[src/rtl/shift_add_multiplier.sv]
// shift_add_multiplier
// Sequential unsigned multiplier, one shift-and-add iteration per clock.
// Product = A * B is available WIDTH cycles after start is accepted.
//
// Handshake: start is sampled only while busy=0. An accepted start captures
// A and B, raises busy on the next cycle and keeps it high for WIDTH cycles.
// On the completion edge Product is updated, done pulses for one cycle and
// busy drops. A start in the done cycle is accepted (back-to-back).
//
// Ports:
//   clk     rising-edge clock
//   rst_n   synchronous active-low reset
//   start   operation request (ignored while busy)
//   A       multiplicand, WIDTH bits
//   B       multiplier, WIDTH bits
//   Product registered 2*WIDTH-bit result, holds until next completion/reset
//   busy    high while an operation is in progress
//   done    one-cycle pulse when Product updates
module shift_add_multiplier #(
  parameter int WIDTH = 4
) (
  input  logic               clk,
  input  logic               rst_n,
  input  logic               start,
  input  logic [WIDTH-1:0]   A,
  input  logic [WIDTH-1:0]   B,
  output logic [2*WIDTH-1:0] Product,
  output logic               busy,
  output logic               done
);

  localparam int CW = $clog2(WIDTH + 1);
  localparam logic [CW-1:0] LAST = CW'(WIDTH - 1);

  typedef enum logic {
    IDLE = 1'b0,
    CALC = 1'b1
  } state_t;

  // Current FSM state, visible for checkers bound to this module.
  state_t state, state_n;

  logic [WIDTH-1:0]   m, m_n;
  logic [WIDTH:0]     acc, acc_n;
  logic [WIDTH-1:0]   q, q_n;
  logic [CW-1:0]      cnt, cnt_n;
  logic [2*WIDTH-1:0] product_n;
  logic               busy_n;
  logic               done_n;
  logic [WIDTH:0]     sum;

  always_ff @(posedge clk) begin
    if (!rst_n) begin
      state   <= IDLE;
      m       <= '0;
      acc     <= '0;
      q       <= '0;
      cnt     <= '0;
      Product <= '0;
      busy    <= 1'b0;
      done    <= 1'b0;
    end else begin
      state   <= state_n;
      m       <= m_n;
      acc     <= acc_n;
      q       <= q_n;
      cnt     <= cnt_n;
      Product <= product_n;
      busy    <= busy_n;
      done    <= done_n;
    end
  end

  always_comb begin
    state_n   = state;
    m_n       = m;
    acc_n     = acc;
    q_n       = q;
    cnt_n     = cnt;
    product_n = Product;
    busy_n    = busy;
    done_n    = 1'b0;
    // Partial-product add; ACC carries one extra bit so the add never overflows.
    sum       = acc + (q[0] ? {1'b0, m} : '0);

    case (state)
      IDLE: begin
        if (start) begin
          m_n     = A;
          q_n     = B;
          acc_n   = '0;
          cnt_n   = '0;
          busy_n  = 1'b1;
          state_n = CALC;
        end
      end
      CALC: begin
        // The consumed multiplier bit drops off the bottom of Q while the
        // lowest sum bit moves into the top of Q.
        {acc_n, q_n} = {sum, q} >> 1;
        cnt_n        = cnt + 1'b1;
        if (cnt == LAST) begin
          product_n = {acc_n[WIDTH-1:0], q_n};
          done_n    = 1'b1;
          busy_n    = 1'b0;
          state_n   = IDLE;
        end
      end
      default: begin
        state_n = IDLE;
      end
    endcase
  end

endmodule

[config.mk]
export PLATFORM = asap7
export DESIGN_NAME = shift_add_multiplier
export DESIGN_NICKNAME = d
export VERILOG_FILES = /design/src/rtl/shift_add_multiplier.sv
export SDC_FILE = /design/constraint.sdc
export NUM_CORES = 1
export LEC_CHECK = 0
export BUFFER_PORTS_ARGS = -buffer_cell BUFx2_ASAP7_75t_R
export CAP_MARGIN = 10
export CORE_ASPECT_RATIO = 1.25
export CORE_UTILIZATION = 29
export CORNER = WC
export CTS_CLUSTER_SIZE = 10
export DETAILED_ROUTE_END_ITERATION = 10
export GPL_ROUTABILITY_DRIVEN = 0
export PLACE_DENSITY = 0.58
export RECOVER_POWER = 50
export SLEW_MARGIN = 20
export SYNTH_ARGS = -nofsm -noshare
export SYNTH_HDL_FRONTEND = slang
export SYNTH_SLANG_ARGS = --single-unit
[constraint.sdc]
# times in ps, capacitances in fF
create_clock -name clk -period 620 [get_ports clk]
set_input_delay 31 -clock clk [delete_from_list [all_inputs] [get_ports clk]]
set_output_delay 31 -clock clk [all_outputs]
set_load 2 [all_outputs]
==> metrics.txt, run 1 <==
# TYPE chip_impl_metric gauge
chip_impl_metric{name="grt.overflow.total",unit=""} 0
chip_impl_metric{name="arrival_time_reported_for_the_critical_path_endpoint",unit="ps"} 548
chip_impl_metric{name="synth.lib_cells_used.distinct",unit=""} 27
chip_impl_metric{name="postLayoutSetupSlackWorst",unit="ps"} 150
chip_impl_metric{name="finalCritPeriodShare",unit="%"} 75.8
chip_impl_metric{name="areaGrowthSynthToFinish",unit="%"} 10.5
chip_impl_metric{name="max_stage_delay",unit="ps"} 137
chip_impl_metric{name="rr_worst_depth",unit=""} 6
chip_impl_metric{name="detailroute.wirelength.m3",unit="um"} 165
chip_impl_metric{name="dieArea",unit="um2"} 107
chip_impl_metric{name="dpl.hpwl",unit="um"} 253
chip_impl_metric{name="drt.antenna.violating_nets",unit=""} 0
chip_impl_metric{name="switching_power_total",unit="W"} 0.0000186
chip_impl_metric{name="clock_sink_count",unit=""} 26
chip_impl_metric{name="wl_m2",unit="um"} 144
chip_impl_metric{name="drive_gt1_share",unit="%"} 38.8
chip_impl_metric{name="ff2ff_setup_slack",unit="ps"} 150
chip_impl_metric{name="totalPowerFinal",unit="W"} 0.0000713
chip_impl_metric{name="fp.dieH",unit="um"} 11.3
chip_impl_metric{name="fmax",unit="MHz"} 2130
chip_impl_metric{name="power_density",unit="nW/um2"} 3190
chip_impl_metric{name="place_worst_setup_slack",unit="ps"} 159
chip_impl_metric{name="drc",unit=""} 0
chip_impl_metric{name="core-area",unit="um2"} 67.9
chip_impl_metric{name="timing.clock.skew",unit="ps"} 7.23
chip_impl_info{name="crit_chain",value="OR3x1, FAx1, XNOR2x2, XNOR2x1, OR2x2, OA211x2"} 1
chip_impl_metric{name="grt_use_total",unit="%"} 4.05
chip_impl_metric{name="grt_start_max_net_pins",unit=""} 24
chip_impl_metric{name="synth_area_per_cell",unit="um2"} 0.122
chip_impl_metric{name="cap_viol_max_count",unit=""} 0
chip_impl_info{name="cpMaxStageDelayCell",value="DFFHQNx1"} 1
chip_impl_metric{name="insertedDiodeCount",unit=""} 0
chip_impl_metric{name="layout.filler_cells",unit=""} 364
chip_impl_metric{name="path_clk_slew",unit="ps"} 68
chip_impl_metric{name="synth_largest_type_area_fraction",unit="%"} 37.5
chip_impl_info{name="critPathKind",value="flop to flop"} 1
chip_impl_metric{name="cts_max_level",unit=""} 1
chip_impl_metric{name="static-leakage-power",unit="nW"} 269
chip_impl_metric{name="dr.pass1.iters",unit=""} 3
chip_impl_metric{name="wl_per_cell",unit="um"} 1.42
chip_impl_metric{name="cts_setup_buffers",unit=""} 0
chip_impl_metric{name="final_net_count",unit=""} 183
chip_impl_metric{name="power.share.sequential",unit="%"} 60.3
chip_impl_metric{name="worst_path_fanout_max",unit=""} 11
chip_impl_metric{name="ioPinCount",unit=""} 21
chip_impl_metric{name="io_buffer_count",unit=""} 20
chip_impl_metric{name="maxSlewHeadroom",unit="%"} 42.6
chip_impl_metric{name="num_vias",unit=""} 1252
chip_impl_info{name="setup_repair_after_global_routing_missed_its_margin",value="false"} 1
chip_impl_metric{name="sw_frac_of_total",unit="%"} 26.1
chip_impl_metric{name="grt_pass1_wl",unit="um"} 552
chip_impl_info{name="critical_path.endpoint_type",value="flop"} 1
chip_impl_metric{name="via_count_of_the_first_global_routing_pass",unit=""} 1238
chip_impl_info{name="worstSetupStartpointType",value="flop"} 1
chip_impl_metric{name="setup_viol",unit=""} 0
chip_impl_info{name="clk_root_buffer_cell",value="BUFx2"} 1
chip_impl_metric{name="postCtsResizedCells",unit=""} 0
chip_impl_metric{name="number_of_buffer_and_inverter_instances_along_the_worst_setup_path",unit=""} 0
chip_impl_info{name="cts_tree",value="built"} 1
chip_impl_metric{name="dieWidth",unit="um"} 9.47
chip_impl_metric{name="cts-buffers-inserted",unit=""} 3
chip_impl_info{name="synth_top_cell_by_area",value="DFFHQNx1"} 1
chip_impl_metric{name="via_per_inst",unit=""} 5.26
chip_impl_metric{name="seq_area_frac_synth",unit="%"} 37.5
chip_impl_metric{name="clkPwrFrac",unit="%"} 25.1
chip_impl_info{name="synth.top_cells.by_area",value="DFFHQNx1 (38%), OA211x2 (12%), BUFx2 (7.2%), NAND2x1 (6.1%), INVx1 (5.4%)"} 1
chip_impl_info{name="outcome",value="finished clean"} 1
chip_impl_metric{name="finalWorstPathRequiredPeriod",unit="ps"} 470
chip_impl_metric{name="m4WireLength",unit="um"} 16
chip_impl_info{name="timing.critical_path.max_delay_family",value="flip-flops"} 1
chip_impl_info{name="hold_class",value="input pin to flop"} 1
chip_impl_metric{name="ctsLongestPathBuffers",unit=""} 2
chip_impl_metric{name="worst_pin_slew",unit="ps"} 184
chip_impl_info{name="crit-reg2reg-launch",value="q[0]"} 1
chip_impl_metric{name="synth.ff_latch_count",unit=""} 26
chip_impl_metric{name="hold_ws",unit="ps"} 12.1
chip_impl_metric{name="slew_viol_final",unit=""} 0
chip_impl_metric{name="worstSkewPairLatency",unit="ps"} 76
chip_impl_metric{name="placement_rows",unit=""} 34
chip_impl_info{name="setup.worst_path.start",value="q[0]"} 1
chip_impl_info{name="critical_path.endpoint",value="Product[5]"} 1
chip_impl_metric{name="internal-power",unit="W"} 0.0000524
chip_impl_metric{name="drt_wl_total",unit="um"} 339
chip_impl_metric{name="detail_route.iter0.violations",unit=""} 15
chip_impl_metric{name="comb_power_share",unit="%"} 14.6
chip_impl_info{name="r2r-end",value="Product[5]"} 1
chip_impl_metric{name="yosysWarnings",unit=""} 1
chip_impl_metric{name="final_core_utilization",unit="%"} 32.9
chip_impl_metric{name="netlist_area",unit="um2"} 20.2
chip_impl_metric{name="path_depth",unit=""} 6
chip_impl_metric{name="hold_buffers",unit=""} 4
chip_impl_metric{name="vdd_drop_max",unit="mV"} 0.755
chip_impl_metric{name="report.final.hold_viol_count",unit=""} 0
chip_impl_metric{name="synth_fp_nets",unit=""} 178
chip_impl_metric{name="synthCells",unit=""} 166
chip_impl_metric{name="critPathRequiredTime",unit="ps"} 698
chip_impl_metric{name="starting_density",unit="%"} 29.8
chip_impl_metric{name="fin_tns_setup",unit="ps"} 0
[logic make-up (layout without fill, tap and decap cells)]
group	after synthesis	in the layout	share of synthesized area [%]
compound gates	38	38	21.2
xor+xnor	5	5	4.11
fa+ha+maj	1	1	1.01
buf+inv	50	54	15.4
flops	26	26	37.5
simple gates	46	46	20.8
[registers in the layout, indices dropped and copies added (netlist names)]
signal   count
q            4
state        1
m            4
busy         1
cnt          3
done         1
acc          4
Product      8
[cell usage in the layout, fill, tap and decap left out, types with 2 or more instances in the layout]
cell	count
BUFx2	28
DFFHQNx1	26
INVx1	25
OA211x2	20
NAND2x1	14
OR3x1	9
AO21x1	6
AND3x1	5
OAI21x1	4
OR2x2	4
NOR2x1	4
XNOR2x2	3
OA21x2	3
OR2x4	2
XNOR2x1	2
AOI21x1	2
AND2x2	2
OR4x1	2
AND4x1	2
[worst min path at each step]
stage	from	end	slack, ps	depth (start not counted)
global placement	busy	busy	87	1
global route	rst_n	acc[3]	10	2
floorplan	rst_n	acc[0]	62	2
finish	rst_n	acc[3]	12	2
detailed placement	A[2]	m[2]	87	2
CTS	rst_n	acc[3]	12	2
[power by group through the flow]
| stage | registers (W) | logic, W | clock network (W) |
|---|---|---|---|
| global placement | 0.0000445 | 0.0000102 | 0 |
| CTS | 0.0000430 | 0.0000105 | 0.0000181 |
| detailed placement | 0.0000446 | 0.0000101 | 0 |
| global route | 0.0000432 | 0.0000111 | 0.0000193 |
| finish | 0.0000430 | 0.0000104 | 0.0000179 |
| floorplan | 0.0000440 | 0.0000100 | 0 |
[synthesized netlist by cell type (all sizes together)]
| master | count |
|---|---|
| AND2 | 2 |
| AND3 | 5 |
| AND4 | 3 |
| AO21 | 7 |
| AO221 | 1 |
| AOI21 | 2 |
| AOI211 | 1 |
| BUF | 25 |
| DFFHQN | 26 |
| FA | 1 |
| INV | 25 |
| NAND2 | 14 |
| NOR2 | 4 |
| OA21 | 3 |
| OA211 | 20 |
| OAI21 | 4 |
| OR2 | 6 |
| OR3 | 9 |
| OR4 | 3 |
| XNOR2 | 5 |
[layer usage]
metal	vias up	global-route usage [%]	part of all wire [%]
M1	536	-	-
M7	-	0	0
M5	0	1.77	4.1
M4	13	0.735	4.7
M6	0	0	0
M3	36	8.27	49
M2	667	8.87	42
[stage by stage]
step / cell area, um2 / instances
floorplan: 20.2 / 166
global placement: 21.7 / 230
detailed placement: 21.7 / 230
CTS: 22.3 / 238
global route: 22.3 / 238
finish: 22.3 / 238
[cell type report]
class,count,area [um2],share of cell area [%]
timing repair buffer,25,1.82,8.16
inverter,25,1.09,4.90
sequential,26,7.58,33.9
multi-input combinational,90,9.52,42.6
clock buffer,4,0.335,1.50
tap,68,1.98,8.88
Note: power is estimated with default switching activity, not from simulation.
==> run 2: changes to the inputs <==
Settings changed: PLACE_DENSITY 0.58 to 0.59.
Clock period 620 ps to 390 ps, I/O delays scaled along.
==> run 2 against run 1 <==
  * The flow now finishes with violations (negative setup slack)
  * Routed wire length grew 0.29%
  * Die area unchanged
  * Total power is 59% higher
  * Clock skew up 3.8 ps
  * Final area increased by 4.7%
  * Register-to-register slack got worse by 170 ps
  * Worst setup slack got worse by 170 ps
  * Critical path depth up 1
  * Largest cell class unchanged
  * Largest power group unchanged
  * Highest routed layer unchanged
==> metrics.txt, run 2 (synthesis results as in run 1) <==
# TYPE chip_impl_metric gauge
chip_impl_info{name="outcome",value="finished with violations"} 1
chip_impl_info{name="violations",value="negative setup slack"} 1
chip_impl_metric{name="postLayoutSetupSlackWorst",unit="ps"} -18.3
chip_impl_metric{name="dieWidth",unit="um"} 9.47
chip_impl_metric{name="power_density",unit="nW/um2"} 4860
chip_impl_metric{name="core-area",unit="um2"} 67.9
chip_impl_info{name="setup_repair_after_global_routing_missed_its_margin",value="true"} 1
chip_impl_metric{name="setup_viol",unit=""} 3
chip_impl_metric{name="postCtsResizedCells",unit=""} 0
chip_impl_info{name="clk_root_buffer_cell",value="BUFx2"} 1
chip_impl_metric{name="cap_viol_max_count",unit=""} 0
chip_impl_metric{name="maxSlewHeadroom",unit="%"} 60.0
chip_impl_info{name="largest-register",value="Product"} 1
chip_impl_metric{name="insertedDiodeCount",unit=""} 0
chip_impl_metric{name="fin_tns_setup",unit="ps"} -50.5
chip_impl_metric{name="clock_sink_count",unit=""} 26
chip_impl_info{name="cts_tree",value="built"} 1
chip_impl_metric{name="ioPinCount",unit=""} 21
chip_impl_metric{name="dpl.hpwl",unit="um"} 268
chip_impl_metric{name="cts-buffers-inserted",unit=""} 3
chip_impl_metric{name="num_vias",unit=""} 1373
chip_impl_metric{name="fp.dieH",unit="um"} 11.3
chip_impl_metric{name="detail_route.iter0.violations",unit=""} 23
chip_impl_metric{name="via_per_inst",unit=""} 5.43
chip_impl_metric{name="arrival_time_reported_for_the_critical_path_endpoint",unit="ps"} 471
chip_impl_info{name="mostFrequentLayoutCell",value="BUFx2"} 1
chip_impl_metric{name="slew_viol_final",unit=""} 0
chip_impl_metric{name="wl_per_cell",unit="um"} 1.34
chip_impl_metric{name="final_net_count",unit=""} 198
chip_impl_metric{name="grt_start_max_net_pins",unit=""} 24
chip_impl_metric{name="dieArea",unit="um2"} 107
chip_impl_metric{name="drt_wl_total",unit="um"} 340
chip_impl_metric{name="report.final.hold_viol_count",unit=""} 0
chip_impl_metric{name="grt_use_total",unit="%"} 4.17
chip_impl_metric{name="areaGrowthSynthToFinish",unit="%"} 15.7
chip_impl_metric{name="fmax",unit="MHz"} 2450
chip_impl_metric{name="finalWorstPathRequiredPeriod",unit="ps"} 408
chip_impl_metric{name="path_clk_slew",unit="ps"} 70
chip_impl_metric{name="via_count_of_the_first_global_routing_pass",unit=""} 1339
chip_impl_metric{name="worst_path_fanout_max",unit=""} 4
chip_impl_metric{name="grt_pass1_wl",unit="um"} 566
chip_impl_metric{name="critPathRequiredTime",unit="ps"} 453
chip_impl_metric{name="worst_pin_slew",unit="ps"} 128
chip_impl_metric{name="dr.pass1.iters",unit=""} 4
chip_impl_metric{name="drive_gt1_share",unit="%"} 43.8
chip_impl_info{name="critical_path.endpoint_type",value="flop"} 1
chip_impl_metric{name="largest_register_ffs",unit=""} 8
chip_impl_metric{name="drt.antenna.violating_nets",unit=""} 0
chip_impl_metric{name="grt.overflow.total",unit=""} 0
chip_impl_metric{name="ctsLongestPathBuffers",unit=""} 2
chip_impl_metric{name="drc",unit=""} 0
chip_impl_metric{name="finalCritPeriodShare",unit="%"} 105
chip_impl_info{name="hold_class",value="input pin to flop"} 1
chip_impl_info{name="critPathKind",value="flop to flop"} 1
chip_impl_metric{name="place_worst_setup_slack",unit="ps"} -14.7
chip_impl_info{name="worstSetupStartpointType",value="flop"} 1
chip_impl_metric{name="static-leakage-power",unit="nW"} 286
chip_impl_info{name="most-common-layout-cells",value="BUFx2 (43), DFFHQNx1 (26), INVx1 (25), OA211x2 (20), NAND2x1 (14)"} 1
chip_impl_metric{name="placement_rows",unit=""} 34
chip_impl_metric{name="starting_density",unit="%"} 29.8
chip_impl_metric{name="io_buffer_count",unit=""} 20
chip_impl_metric{name="cts_max_level",unit=""} 1
chip_impl_metric{name="totalPowerFinal",unit="W"} 0.000114
chip_impl_metric{name="worstSkewPairLatency",unit="ps"} 80
chip_impl_metric{name="vdd_drop_max",unit="mV"} 1.35
chip_impl_metric{name="timing.clock.skew",unit="ps"} 11.0
## run 2: repair_timing
action	CTS	global route
pin swaps	1	0
setup endpoints to repair	3	4
hold buffers	5	1
endpoints found under the hold margin	5	1
setup buffers	0	0
## run 2: metal layers
layer | share of wire, % | vias up | wire, um | global-route usage [%]
M2 | 39 | 749 | 132 | 7.91
M1 | - | 566 | - | -
M4 | 5.3 | 14 | 18 | 1.28
M6 | 0 | 0 | 0 | 0
M5 | 3.5 | 0 | 12 | 1.77
M7 | 0 | - | 0 | 0
M3 | 52 | 44 | 177 | 9.22
## run 2: layout make-up
type                            count  area (um2)
Fill cell                         322        44.5
Multi-Input combinational cell     90        9.52
Sequential cell                    26        7.58
Timing Repair Buffer               40        2.92
Tap cell                           68        1.98
Inverter                           25        1.09
Clock buffer                        3       0.219
Clock inverter                      1      0.0729
## run 2: path summary, 6_finish.rpt
kind / from / endpoint / slack, ps / cells past startpoint
min: A[2] / m[2] / 6 / 3
max reg2reg: q[0] / Product[7] / -18 / 7
min reg2reg: busy / busy / 85 / 1
max: q[0] / Product[7] / -18 / 7
## run 2: worst max-delay path, cell delays in order, from the launching register on
cell and delay [ps]:
DFFHQNx1 105, OR2x4 60, FAx1 56, BUFx2 46
AND3x1 39, OR2x2 30, AO21x1 21, OA211x2 38
## run 2: stage by stage
stage / hold slack (ps) / instances / util (%) / area, um2
5_1_grt: 2.96 / 253 / 34.4 / 23.4
6_report: 5.97 / 253 / 34.4 / 23.4
3_3_place_gp: 75.7 / 243 / 33.4 / 22.7
4_1_cts: 1.64 / 252 / 34.3 / 23.3
3_5_place_dp: 76.2 / 243 / 33.4 / 22.7
2_1_floorplan: 51.0 / 166 / - / 20.3
## run 2: where the power goes
group | total [W] | internal, W | leakage [nW] | switching [W]
Clock | 0.0000270 | 0.00000723 | 3.89 | 0.0000198
Sequential | 0.0000670 | 0.0000650 | 69.1 | 0.00000194
Combinational | 0.0000196 | 0.00000984 | 213 | 0.00000951
Total | 0.000114 | 0.0000821 | 286 | 0.0000312
==> run 3: changes to the inputs <==
Settings changed: PLACE_DENSITY 0.59 to not set.
==> run 3 against run 2 <==
  * Non-clock buffer count down 3
  * Final cell count decreased by 1.2%
  * Total power fell by 0.56%
  * Maximum frequency grew 0.19%
  * Global-route usage about the same
  * Die area unchanged
  * Combinational power down 2%
  * The flow finishes with violations (negative hold slack, negative setup slack)
==> metrics.txt, run 3 (synthesis results as in run 1) <==
# TYPE chip_impl_metric gauge
chip_impl_metric{name="postCtsResizedCells",unit=""} 0
chip_impl_metric{name="via_count_of_the_first_global_routing_pass",unit=""} 1325
chip_impl_metric{name="dpl.hpwl",unit="um"} 263
chip_impl_metric{name="internal-power",unit="W"} 0.0000817
chip_impl_metric{name="path_clk_slew",unit="ps"} 75
chip_impl_metric{name="cts_max_level",unit=""} 1
chip_impl_metric{name="sw_frac_of_total",unit="%"} 27.4
chip_impl_metric{name="grt.overflow.total",unit=""} 0
chip_impl_metric{name="starting_density",unit="%"} 29.8
chip_impl_metric{name="setup_viol",unit=""} 3
chip_impl_metric{name="detail_route.iter0.violations",unit=""} 69
chip_impl_info{name="critical_path.endpoint_type",value="flop"} 1
chip_impl_metric{name="max_stage_delay",unit="ps"} 105
chip_impl_metric{name="clock_sink_count",unit=""} 26
chip_impl_metric{name="grt_start_max_net_pins",unit=""} 24
chip_impl_metric{name="dieWidth",unit="um"} 9.47
chip_impl_info{name="setup_repair_after_global_routing_missed_its_margin",value="true"} 1
chip_impl_metric{name="fmax",unit="MHz"} 2450
chip_impl_metric{name="io_buffer_count",unit=""} 20
chip_impl_info{name="critPathKind",value="flop to flop"} 1
chip_impl_metric{name="drc",unit=""} 0
chip_impl_metric{name="final_core_utilization",unit="%"} 34.1
chip_impl_info{name="mostFrequentLayoutCell",value="BUFx2"} 1
chip_impl_info{name="violations",value="negative hold slack, negative setup slack"} 1
chip_impl_metric{name="finalCritPeriodShare",unit="%"} 104
chip_impl_info{name="cts_tree",value="built"} 1
chip_impl_metric{name="via_per_inst",unit=""} 5.40
chip_impl_metric{name="final_net_count",unit=""} 195
chip_impl_info{name="outcome",value="finished with violations"} 1
chip_impl_metric{name="fp.dieH",unit="um"} 11.3
chip_impl_metric{name="comb_power_share",unit="%"} 17.0
chip_impl_metric{name="power.share.sequential",unit="%"} 59.3
chip_impl_info{name="hold_class",value="input pin to flop"} 1
chip_impl_metric{name="cts-buffers-inserted",unit=""} 3
chip_impl_metric{name="report.final.hold_viol_count",unit=""} 1
chip_impl_metric{name="grt_pass1_wl",unit="um"} 566
chip_impl_metric{name="placement_rows",unit=""} 34
chip_impl_info{name="largest-register",value="Product"} 1
chip_impl_metric{name="clkPwrFrac",unit="%"} 23.7
chip_impl_metric{name="slew_viol_final",unit=""} 0
chip_impl_info{name="crit_chain",value="OR2x4, FAx1, BUFx2, AND3x1, OR2x2, AO21x1, OA211x2"} 1
chip_impl_info{name="most-common-layout-cells",value="BUFx2 (40), DFFHQNx1 (26), INVx1 (25), OA211x2 (20), NAND2x1 (14)"} 1
chip_impl_metric{name="insertedDiodeCount",unit=""} 0
chip_impl_metric{name="dieArea",unit="um2"} 107
chip_impl_metric{name="cap_viol_max_count",unit=""} 0
chip_impl_metric{name="core-area",unit="um2"} 67.9
chip_impl_metric{name="num_vias",unit=""} 1351
chip_impl_metric{name="worst_pin_slew",unit="ps"} 132
chip_impl_info{name="worstSetupStartpointType",value="flop"} 1
chip_impl_metric{name="power_density",unit="nW/um2"} 4880
chip_impl_metric{name="critPathRequiredTime",unit="ps"} 452
chip_impl_metric{name="arrival_time_reported_for_the_critical_path_endpoint",unit="ps"} 470
chip_impl_metric{name="switching_power_total",unit="W"} 0.0000309
chip_impl_metric{name="hold_ws",unit="ps"} -0.915
chip_impl_metric{name="dr.pass1.iters",unit=""} 2
chip_impl_metric{name="drt.antenna.violating_nets",unit=""} 0
chip_impl_metric{name="worst_path_fanout_max",unit=""} 4
chip_impl_metric{name="grt_use_total",unit="%"} 4.12
chip_impl_metric{name="finalWorstPathRequiredPeriod",unit="ps"} 408
chip_impl_metric{name="ioPinCount",unit=""} 21
chip_impl_metric{name="static-leakage-power",unit="nW"} 284
chip_impl_metric{name="vdd_drop_max",unit="mV"} 1.28
chip_impl_metric{name="drive_gt1_share",unit="%"} 42.9
chip_impl_metric{name="areaGrowthSynthToFinish",unit="%"} 14.6
chip_impl_metric{name="ctsLongestPathBuffers",unit=""} 2
chip_impl_metric{name="drt_wl_total",unit="um"} 344
chip_impl_metric{name="postLayoutCellArea",unit="um2"} 23.2
chip_impl_metric{name="maxSlewHeadroom",unit="%"} 58.7
chip_impl_metric{name="worstSkewPairLatency",unit="ps"} 78
chip_impl_info{name="cpMaxStageDelayCell",value="DFFHQNx1"} 1
chip_impl_metric{name="placement.cell_area",unit="um2"} 22.6
chip_impl_metric{name="postLayoutSetupSlackWorst",unit="ps"} -17.5
chip_impl_info{name="clk_root_buffer_cell",value="BUFx2"} 1
chip_impl_metric{name="wl_per_cell",unit="um"} 1.38
chip_impl_metric{name="timing.clock.skew",unit="ps"} 10.3
chip_impl_metric{name="largest_register_ffs",unit=""} 8
run 3: cell types whose count changed in the layout (fill, tap and decap cells not counted), sizes merged:
cell	before	now
BUF	43	40
run 3: what timing repair did:
item                                    4_1_cts  5_1_grt
hold buffers                                  4        0
endpoints found under the setup margin        3        3
pin swaps                                     1        0
setup buffers                                 0        0
hold endpoints to repair                      4        0
run 3: power by group through the flow:
| stage | combinational, W | clock [W] | sequential (W) |
|---|---|---|---|
| 2_1_floorplan | 0.0000159 | 0 | 0.0000699 |
| 3_3_place_gp | 0.0000188 | 0 | 0.0000695 |
| 3_5_place_dp | 0.0000189 | 0 | 0.0000695 |
| 4_1_cts | 0.0000195 | 0.0000275 | 0.0000670 |
| 5_1_grt | 0.0000203 | 0.0000293 | 0.0000673 |
| 6_report | 0.0000192 | 0.0000268 | 0.0000670 |
run 3: metal layers:
layer / wire (um) / track usage, %
M3: 185 / 8.95
M5: 8 / 1.29
M4: 23 / 1.47
M7: 0 / 0
M2: 125 / 8.24
M6: 0 / 0
run 3: final timing paths:
path,startpoint,end,slack [ps],cells after the start
worst max-delay path,q[0],Product[7],-18,7
worst min-delay path,rst_n,cnt[2],-0.9,2
worst max register to register,q[0],Product[7],-18,7
worst min register to register,busy,busy,85,1
run 3: cell type report:
cell class              count  area (um2)
fillers                   350        44.7
multi-input cells          90        9.52
flip-flops and latches     26        7.58
repair buffers             37        2.70
well taps                  68        1.98
inverters                  25        1.09
clock buffers               3       0.219
clock inverters             1      0.0729
run 3: stage by stage:
| stage | TNS, ps | cells | total power, W | setup slack (ps) |
|---|---|---|---|---|
| finish | -44.8 | 250 | 0.000113 | -17.5 |
| global route | -91.6 | 250 | 0.000117 | -35.4 |
| CTS | -47.4 | 250 | 0.000114 | -18.5 |
| detailed placement | -36.7 | 242 | 0.0000884 | -13.3 |
| global placement | -24.3 | 242 | 0.0000883 | -9.63 |
| floorplan | -239 | 166 | 0.0000858 | -75.9 |
run 3: worst max-delay path, delay by kind of cell (launching register included):
kind / cells / cell delay, ps
buf+inv: 1 / 46
compound gates: 2 / 58
fa+ha+maj: 1 / 54
simple gates: 3 / 131
flops: 1 / 105
